[config.mk]
export PLATFORM = asap7
export DESIGN_NAME = m68k_decoder_flat
export DESIGN_NICKNAME = d
export VERILOG_FILES = /design/src/rtl/m68k_bus_if.sv /design/src/rtl/m68k_decoder.sv /design/src/flat_wrapper.sv
export SDC_FILE = /design/constraint.sdc
export NUM_CORES = 1
export LEC_CHECK = 0
export BUFFER_PORTS_ARGS = -buffer_cell BUFx3_ASAP7_75t_R
export CAP_MARGIN = 5
export CORE_MARGIN = 1
export CORE_UTILIZATION = 30
export CORNER = WC
export CTS_CLUSTER_DIAMETER = 8
export DETAILED_ROUTE_END_ITERATION = 12
export SLEW_MARGIN = 20
export SYNTH_ARGS = -nofsm -noshare
export SYNTH_HDL_FRONTEND = slang
export SYNTH_SLANG_ARGS = --single-unit
[constraint.sdc]
# times in ps, capacitances in fF
create_clock -name clk50 -period 475 [get_ports clk50]
set_clock_uncertainty 5 [all_clocks]
set_input_delay 95 -clock clk50 [delete_from_list [all_inputs] [get_ports clk50]]
set_output_delay 95 -clock clk50 [all_outputs]
set_load 0.5 [all_outputs]
[src/rtl/m68k_bus_if.sv]
// 68000 bus signals between the CPU and the glue-logic decoder.
interface m68k_bus_if;
   logic        as_n;
   logic        uds_n;
   logic        lds_n;
   logic        rw;
   logic [10:0] addr;
   logic        dtack_n;
   logic        berr_n;

   modport master (output as_n, uds_n, lds_n, rw, addr, input dtack_n, berr_n);
   modport slave  (input as_n, uds_n, lds_n, rw, addr, output dtack_n, berr_n);
endinterface

[src/rtl/m68k_decoder.sv]
// 68000 address decode, chip selects and DTACK/BERR generation.
// addr carries A23..A13; bus-cycle timing runs on clk50 from a synchronized as_n.
module m68k_decoder (
   input  logic             clk50,
   input  logic             reset_n,
   input  logic             clk16,
   output logic             clk_from_cpld,
   m68k_bus_if.slave        bus,
   input  logic             boot,
   input  logic             dtack_trig,
   output logic             oe_n,
   output logic             ram_ce_n,
   output logic             eeprom_uds_n,
   output logic             eeprom_lds_n,
   output logic [3:0]       cs
);

   typedef enum logic [1:0] {
      REG_NONE   = 2'd0,
      REG_RAM    = 2'd1,
      REG_EEPROM = 2'd2,
      REG_IO     = 2'd3
   } region_t;

   logic       eeprom_sel;
   logic       ram_sel;
   logic       io_sel;
   region_t    region;
   region_t    region_q;

   logic       as_s1, as_sync;
   logic       trig_s1, trig_sync;
   logic [7:0] cnt;
   logic       dtack_q, berr_q;
   logic       dtack_nxt, berr_nxt;

   assign clk_from_cpld = clk16;

   // Boot overlay maps the EEPROM at 0 and hides the RAM there.
   assign eeprom_sel = (bus.addr[10:6] == 5'b11110) || (boot && (bus.addr[10:6] == 5'b00000));
   assign ram_sel    = !boot && (bus.addr[10:7] == 4'b0000);
   assign io_sel     = (bus.addr[10:2] == 9'b111111110);

   always_comb begin
      region = REG_NONE;
      if (eeprom_sel)
         region = REG_EEPROM;
      else if (ram_sel)
         region = REG_RAM;
      else if (io_sel)
         region = REG_IO;
   end

   assign ram_ce_n     = !(!bus.as_n && ram_sel);
   assign eeprom_uds_n = !(!bus.as_n && !bus.uds_n && eeprom_sel);
   assign eeprom_lds_n = !(!bus.as_n && !bus.lds_n && eeprom_sel);
   assign oe_n         = !(!bus.as_n && bus.rw);
   assign cs           = (!bus.as_n && io_sel) ? (4'b0001 << bus.addr[1:0]) : 4'b0000;

   // Responses are registered one edge ahead, so the compare uses count-1.
   always_comb begin
      dtack_nxt = dtack_q;
      berr_nxt  = berr_q;
      if (as_sync) begin
         dtack_nxt = 1'b1;
         berr_nxt  = 1'b1;
      end else if (dtack_q && berr_q && (cnt != 8'd0)) begin
         if ((cnt == 8'd254) || ((region_q == REG_NONE) && (cnt == 8'd1)))
            berr_nxt = 1'b0;
         else if (((region_q == REG_RAM)    && (cnt == 8'd1)) ||
                  ((region_q == REG_EEPROM) && (cnt == 8'd3)) ||
                  ((region_q == REG_IO)     && trig_sync))
            dtack_nxt = 1'b0;
      end
   end

   always_ff @(posedge clk50 or negedge reset_n) begin
      if (!reset_n) begin
         as_s1     <= 1'b1;
         as_sync   <= 1'b1;
         trig_s1   <= 1'b0;
         trig_sync <= 1'b0;
         cnt       <= 8'd0;
         region_q  <= REG_NONE;
         dtack_q   <= 1'b1;
         berr_q    <= 1'b1;
      end else begin
         as_s1     <= bus.as_n;
         as_sync   <= as_s1;
         trig_s1   <= dtack_trig;
         trig_sync <= trig_s1;
         if (as_sync)
            cnt <= 8'd0;
         else if (cnt != 8'hFF)
            cnt <= cnt + 8'd1;
         if (!as_sync && (cnt == 8'd0))
            region_q <= region;
         dtack_q <= dtack_nxt;
         berr_q  <= berr_nxt;
      end
   end

   assign bus.dtack_n = dtack_q;
   assign bus.berr_n  = berr_q;

endmodule

[src/flat_wrapper.sv]
// flat-port wrapper written by rule: the top's interface ports become plain ports
module m68k_decoder_flat 
  (clk50, reset_n, clk16, clk_from_cpld, boot, dtack_trig, oe_n, ram_ce_n, eeprom_uds_n, eeprom_lds_n, cs, bus_as_n, bus_uds_n, bus_lds_n, bus_rw, bus_addr, bus_dtack_n, bus_berr_n);
  m68k_bus_if bus_i ();
  input  logic clk50;
  input  logic reset_n;
  input  logic clk16;
  output logic clk_from_cpld;
  input  logic boot;
  input  logic dtack_trig;
  output logic oe_n;
  output logic ram_ce_n;
  output logic eeprom_uds_n;
  output logic eeprom_lds_n;
  output logic [3:0] cs;
  input wire logic [$bits(bus_i.as_n)-1:0] bus_as_n;
  input wire logic [$bits(bus_i.uds_n)-1:0] bus_uds_n;
  input wire logic [$bits(bus_i.lds_n)-1:0] bus_lds_n;
  input wire logic [$bits(bus_i.rw)-1:0] bus_rw;
  input wire logic [$bits(bus_i.addr)-1:0] bus_addr;
  output wire logic [$bits(bus_i.dtack_n)-1:0] bus_dtack_n;
  output wire logic [$bits(bus_i.berr_n)-1:0] bus_berr_n;
  assign bus_i.as_n = bus_as_n;
  assign bus_i.uds_n = bus_uds_n;
  assign bus_i.lds_n = bus_lds_n;
  assign bus_i.rw = bus_rw;
  assign bus_i.addr = bus_addr;
  assign bus_dtack_n = bus_i.dtack_n;
  assign bus_berr_n = bus_i.berr_n;
  m68k_decoder u_core (.clk50(clk50), .reset_n(reset_n), .clk16(clk16), .clk_from_cpld(clk_from_cpld), .bus(bus_i), .boot(boot), .dtack_trig(dtack_trig), .oe_n(oe_n), .ram_ce_n(ram_ce_n), .eeprom_uds_n(eeprom_uds_n), .eeprom_lds_n(eeprom_lds_n), .cs(cs));
endmodule
==> impl_metrics.py, run 1 <==
metrics = {
    "outcome": {
        "status": "finished, final reports clean",
    },
    "clock_tree": {
        "cts_hold_buf": 0,
        "clk_latency_ps": 64,
        "clk_pin_slew_ps": 41,
        "post-cts-setup-buffer-count": 0,
        "cts_root_buf": "BUFx2",
        "cts_resized": 0,
        "cts_tree": "done",
        "cts_buffer_depth": 2,
        "cts_sinks": 16,
        "cts_buffers": 3,
        "cts_max_level": 1,
    },
    "route": {
        "num_vias": 946,
        "wl_per_cell_um": 1.24,
        "dr.pass1.iters": 2,
        "avgViaCountPerCell": 5.03,
        "drc": 0,
        "drtAntennaViolNets": 0,
        "drt_iter0_drc": 25,
        "detail_route.wirelength_um": 233,
    },
    "pwr": {
        "powerDensity_nw_per_um2": 3380,
        "p_leak_nw": 191,
        "vdd_drop_max_mv": 0.859,
    },
    "synth": {
        "synth.distinct_cells": 33,
        "postSynth.asyncResetShare_pct": 100,
        "seq_area_frac_synth_pct": 45.6,
        "netlist_area_um2": 13.3,
        "syn_inst": 96,
        "syn_avg_cell_area_um2": 0.139,
        "synth-seq-cells": 16,
        "yosysWarnings": 1,
        "synthFlopType": "DFFASRHQNx1",
    },
    "setup_path": {
        "cp.arrival_ps": 340,
        "critPathLaunchType": "primary input",
        "rr_worst_depth": 5,
        "critPathMaxFanout": 3,
        "rr_endpoint": "u_core.cnt[6]$_DFFE_PN0P_",
        "crit_type": "primary input to output pin",
        "cp.required_ps": 375,
        "r2r_start": "u_core.cnt[4]$_DFFE_PN0P_",
        "cp-end-kind": "output pin",
        "r2r_slack_ps": 68,
    },
    "finish": {
        "syn2layout_area_growth_pct": 34.8,
        "diodes": 0,
        "fillCellCount": 206,
        "final_cell_mix": "28 x BUFx3, 17 x INVx1, 16 x DFFASRHQNx1, 16 x TIEHIx1, 7 x AND3x1",
        "final-instance-count-excl-fill": 188,
        "drive_gt1_share_pct": 37.1,
        "num-nets-final": 161,
        "mostFrequentLayoutCell": "BUFx3",
    },
    "floorplanning": {
        "die_x_um": 8.66,
        "die_h_um": 8.66,
        "core_um2": 42.7,
        "num_rows": 24,
        "die_area_um2": 75.0,
        "initial_utilization_pct": 31.2,
        "io_pins": 31,
    },
    "timing": {
        "max_freq_mhz": 2270,
        "max_slew_margin_pct": 67.7,
        "slew_violations": 0,
        "rsz0062_at_grt": "no",
        "finalHoldViolations": 0,
        "period_share_pct": 92.7,
        "worst_pin_slew_ps": 103,
        "setup_viol": 0,
        "finalSetupTns_ps": 0,
        "fin_crit_ps": 440,
    },
    "place": {
        "place_inst": 184,
        "gp_congestion": 0.500,
        "hpwl_um": 197,
        "io_buffers": 28,
    },
    "min_path": {
        "hold_path.class": "primary input to register",
        "hold-path-cell-count": 1,
        "min_from": "dtack_trig",
        "min_to": "u_core.trig_s1$_DFF_PN0_",
    },
    "global_route": {
        "grt_max_degree": 17,
        "grt_pass1_wl_um": 399,
        "grt_pass1_vias": 930,
        "gr-usage-all-layers_pct": 4.13,
        "overflow": 0,
    },
    "flow_run": {
        "max_cap_violations": 0,
    },
}
-- cells by family after synthesis --
| kind of cell | share of synthesized area, % |
|---|---|
| xor+xnor | 3.72 |
| compound gates | 10.8 |
| buf+inv | 8.11 |
| other cells | 0.329 |
| simple gates | 31.4 |
| flops | 45.6 |
-- sequential cells by signal, indices dropped and copies added, names as in the netlist --
register and count:
u_core.trig_sync 1, u_core.trig_s1 1, u_core.bus.dtack_n 1, u_core.bus.berr_n 1, u_core.as_s1 1, u_core.cnt 8
u_core.as_sync 1, u_core.region_q 2
-- synth_stat cells, types with 2 or more instances --
master | count | area share, %
AND5x1 | 2 | 1.8
OAI21x1 | 4 | 3.5
OR3x1 | 4 | 2.6
OR4x1 | 2 | 1.5
INVx1 | 17 | 5.6
NAND2x1 | 3 | 2.0
AND3x1 | 7 | 4.6
AOI21x1 | 2 | 1.8
NOR2x1 | 3 | 2.0
AND2x2 | 6 | 3.9
AND4x1 | 5 | 3.8
BUFx2 | 2 | 1.1
OR2x2 | 2 | 1.3
AO21x1 | 3 | 2.0
DFFASRHQNx1 | 16 | 46
-- power breakdown --
| part | leakage, nW | internal [W] | switching [W] | total, W |
|---|---|---|---|---|
| Combinational | 149 | 0.00000702 | 0.00000604 | 0.0000132 |
| Clock | 6.13 | 0.0000106 | 0.00000946 | 0.0000200 |
| Sequential | 36.2 | 0.0000248 | 0.00000251 | 0.0000273 |
-- cell type report --
type / count / area, um2 / share of cell area [%]
Timing Repair Buffer: 29 / 2.52 / 14.1
Tie cell: 16 / 0.700 / 3.90
Clock buffer: 4 / 0.394 / 2.19
Sequential cell: 16 / 6.07 / 33.8
Inverter: 17 / 0.744 / 4.14
Multi-Input combinational cell: 58 / 6.12 / 34.1
Tap cell: 48 / 1.40 / 7.80
-- through the flow --
stage | setup WS [ps] | utilization (%) | cell area (um2) | power (W) | hold WS [ps]
2_1_floorplan | 93.6 | - | 14.0 | 0.0000364 | 47.2
3_3_place_gp | 41.7 | 41.1 | 17.6 | 0.0000411 | 62.8
3_5_place_dp | 34.5 | 41.1 | 17.6 | 0.0000414 | 62.7
4_1_cts | 34.5 | 42.0 | 17.9 | 0.0000612 | 15.9
5_1_grt | 29.6 | 42.0 | 17.9 | 0.0000628 | 12.8
6_report | 34.6 | 42.0 | 17.9 | 0.0000606 | 18.5
-- worst max-delay path by stage --
stage / start / endpoint / slack (ps)
final: bus_addr[10] / eeprom_uds_n / 35
after detailed placement: bus_addr[10] / eeprom_uds_n / 34
after global placement: bus_addr[10] / eeprom_uds_n / 42
after global routing: bus_addr[10] / eeprom_uds_n / 30
after floorplan: u_core.cnt[6]$_DFFE_PN0P_ / u_core.cnt[6]$_DFFE_PN0P_ / 94
after CTS: bus_addr[10] / eeprom_uds_n / 34
-- layer usage --
layer | up-vias | wire length (um) | global-route usage, %
M7 | - | 0 | 0
M6 | 0 | 0 | 0
M5 | 0 | 9 | 1.71
M4 | 11 | 26 | 2.78
M3 | 53 | 109 | 8.01
M2 | 491 | 87 | 7.77
M1 | 391 | - | -
-- critical path: stages --
cell and delay (ps):
BUFx3 23, OR4x1 67, OR2x2 40, AO21x1 38
OR3x1 49, BUFx3 29
Note: power is estimated with default switching activity, not from simulation.
==> run 2, diff against run 1 <==
- PLACE_DENSITY: not set -> 0.63
- clock period: 475 -> 520 ps (I/O delays scaled with it)
==> run 2 against run 1 <==
  * Sequential power fell by 7.7%
  * Sequential cell count did not move
  * Critical path depth did not move
  * Via count rose by 3.8%
  * Register-to-register slack improved by 52 ps
  * Cell count did not move
  * Critical endpoint is now eeprom_lds_n
==> impl_metrics.py, run 2 (synthesis gave the netlist of run 1 again) <==
metrics = {
    "pwr": {
        "p_leak_nw": 191,
        "powerDensity_nw_per_um2": 3090,
        "vdd_drop_max_mv": 0.870,
    },
    "min_path": {
        "hold_path.class": "primary input to register",
        "min_from": "dtack_trig",
    },
    "setup_path": {
        "cp.arrival_ps": 348,
        "critPathBufInv": 2,
        "crit_top_cell": "BUFx3",
        "cp_top_family": "simple AND/OR/NAND/NOR gates",
        "startpoint": "bus_addr[10]",
        "crit_path_top_delay_cell": "OR4x1",
        "crit_type": "primary input to output pin",
        "cp-end-kind": "output pin",
        "timing.critical_path.slowest_cell_delay_ps": 67,
        "cp.required_ps": 411,
        "critPathMaxFanout": 3,
        "crit_chain": "BUFx3 > OR4x1 > OR2x2 > AO21x1 > OR3x1 > BUFx3",
        "critPathLaunchType": "primary input",
        "r2r_start": "u_core.cnt[6]$_DFFE_PN0P_",
        "r2r_slack_ps": 121,
    },
    "floorplanning": {
        "die_x_um": 8.66,
        "initial_utilization_pct": 31.2,
        "io_pins": 31,
        "die_area_um2": 75.0,
        "die_h_um": 8.66,
        "core_um2": 42.7,
        "num_rows": 24,
    },
    "timing": {
        "max_slew_margin_pct": 67.4,
        "period_share_pct": 87.9,
        "finalHoldViolations": 0,
        "fin_crit_ps": 457,
        "setup_viol": 0,
        "worst_pin_slew_ps": 104,
        "hold_ws_ps": 26.4,
        "rsz0062_at_grt": "no",
        "finalSetupTns_ps": 0,
        "slew_violations": 0,
        "max_freq_mhz": 2190,
    },
    "clock_tree": {
        "clk_pin_slew_ps": 43,
        "cts_buffers": 3,
        "clk_latency_ps": 64,
        "cts_max_level": 1,
        "cts_resized": 0,
        "cts_hold_buf": 0,
        "cts_root_buf": "BUFx2",
        "post-cts-setup-buffer-count": 0,
        "cts_tree": "done",
        "cts_buffer_depth": 2,
        "cts_sinks": 16,
    },
    "global_route": {
        "grt_pass1_vias": 1010,
        "gr-usage-all-layers_pct": 4.19,
        "overflow": 0,
        "grt_max_degree": 17,
        "grt_pass1_wl_um": 409,
    },
    "route": {
        "wl_per_cell_um": 1.23,
        "num_vias": 982,
        "drtAntennaViolNets": 0,
        "drt_iter0_drc": 14,
        "avgViaCountPerCell": 5.22,
        "m3_wirelength_um": 101,
        "detail_route.wirelength_um": 232,
        "wl_m4_um": 40,
        "dr.pass1.iters": 4,
        "drc": 0,
        "wl_m2_um": 85,
    },
    "finish": {
        "max_flop_register": "u_core.cnt",
        "mostFrequentLayoutCell": "BUFx3",
        "diodes": 0,
        "final_cell_mix": "28 x BUFx3, 17 x INVx1, 16 x DFFASRHQNx1, 16 x TIEHIx1, 7 x AND3x1",
        "syn2layout_area_growth_pct": 34.8,
        "reg.largest.list": "u_core.cnt: 8 flops, u_core.region_q: 2 flops",
        "largest_reg_flops": 8,
        "num-nets-final": 161,
        "drive_gt1_share_pct": 37.1,
    },
    "place": {
        "io_buffers": 28,
        "gp_congestion": 0.519,
        "hpwl_um": 197,
    },
    "outcome": {
        "status": "finished, final reports clean",
    },
    "flow_run": {
        "max_cap_violations": 0,
    },
}
[run 2: cell counts in the layout (fill, tap and decap cells not counted)]
No cell type changed its count.
[run 2: per-stage QoR]
stage | worst slack [ps] | cells | util [%] | area [um2] | total power, W
3_3_place_gp | 67.8 | 184 | 41.1 | 17.6 | 0.0000375
4_1_cts | 64.2 | 188 | 42.0 | 17.9 | 0.0000559
6_report | 63.2 | 188 | 42.0 | 17.9 | 0.0000555
3_5_place_dp | 64.7 | 184 | 41.1 | 17.6 | 0.0000377
2_1_floorplan | 123 | 111 | - | 14.0 | 0.0000332
5_1_grt | 56.9 | 188 | 42.0 | 17.9 | 0.0000577
[run 2: path summary, 6_finish.rpt]
kind / cells after the start / endpoint
worst max-delay path: 6 / eeprom_lds_n
worst min-delay path: 1 / u_core.trig_s1$_DFF_PN0_
worst max register to register: 5 / u_core.cnt[6]$_DFFE_PN0P_
worst min register to register: 1 / u_core.trig_sync$_DFF_PN0_
max in group asynchronous: 1 / u_core.as_s1$_DFF_PN1_
min in group asynchronous: 1 / u_core.cnt[2]$_DFFE_PN0P_
[run 2: metal layers]
| layer | vias up | global-route usage [%] | part of all wire [%] |
|---|---|---|---|
| M6 | 0 | 0 | 0 |
| M7 | - | 0 | 0 |
| M4 | 8 | 3.43 | 17 |
| M3 | 68 | 7.67 | 44 |
| M2 | 514 | 8.18 | 37 |
| M5 | 0 | 1.37 | 2.2 |
| M1 | 392 | - | - |
[run 2: layout make-up]
class	instances	area (um2)
inverters	17	0.744
multi-input cells	58	6.12
repair buffers	29	2.52
clock buffers	4	0.394
tie cells	16	0.700
flip-flops and latches	16	6.07
well taps	48	1.40
fillers	205	24.7
[run 2: worst reg2reg max path, stage by stage (launching register included)]
cell,delay [ps]
DFFASRHQNx1,123
OR4x2,87
NAND3x1,45
OR3x2,48
XOR2x1,37
AND2x4,33
[run 2: power by group]
part / switching, W / internal [W] / leakage (nW)
combinational: 0.00000533 / 0.00000642 / 149
sequential: 0.00000249 / 0.0000226 / 36.2
clock: 0.00000873 / 0.00000967 / 6.13
total: 0.0000165 / 0.0000387 / 191
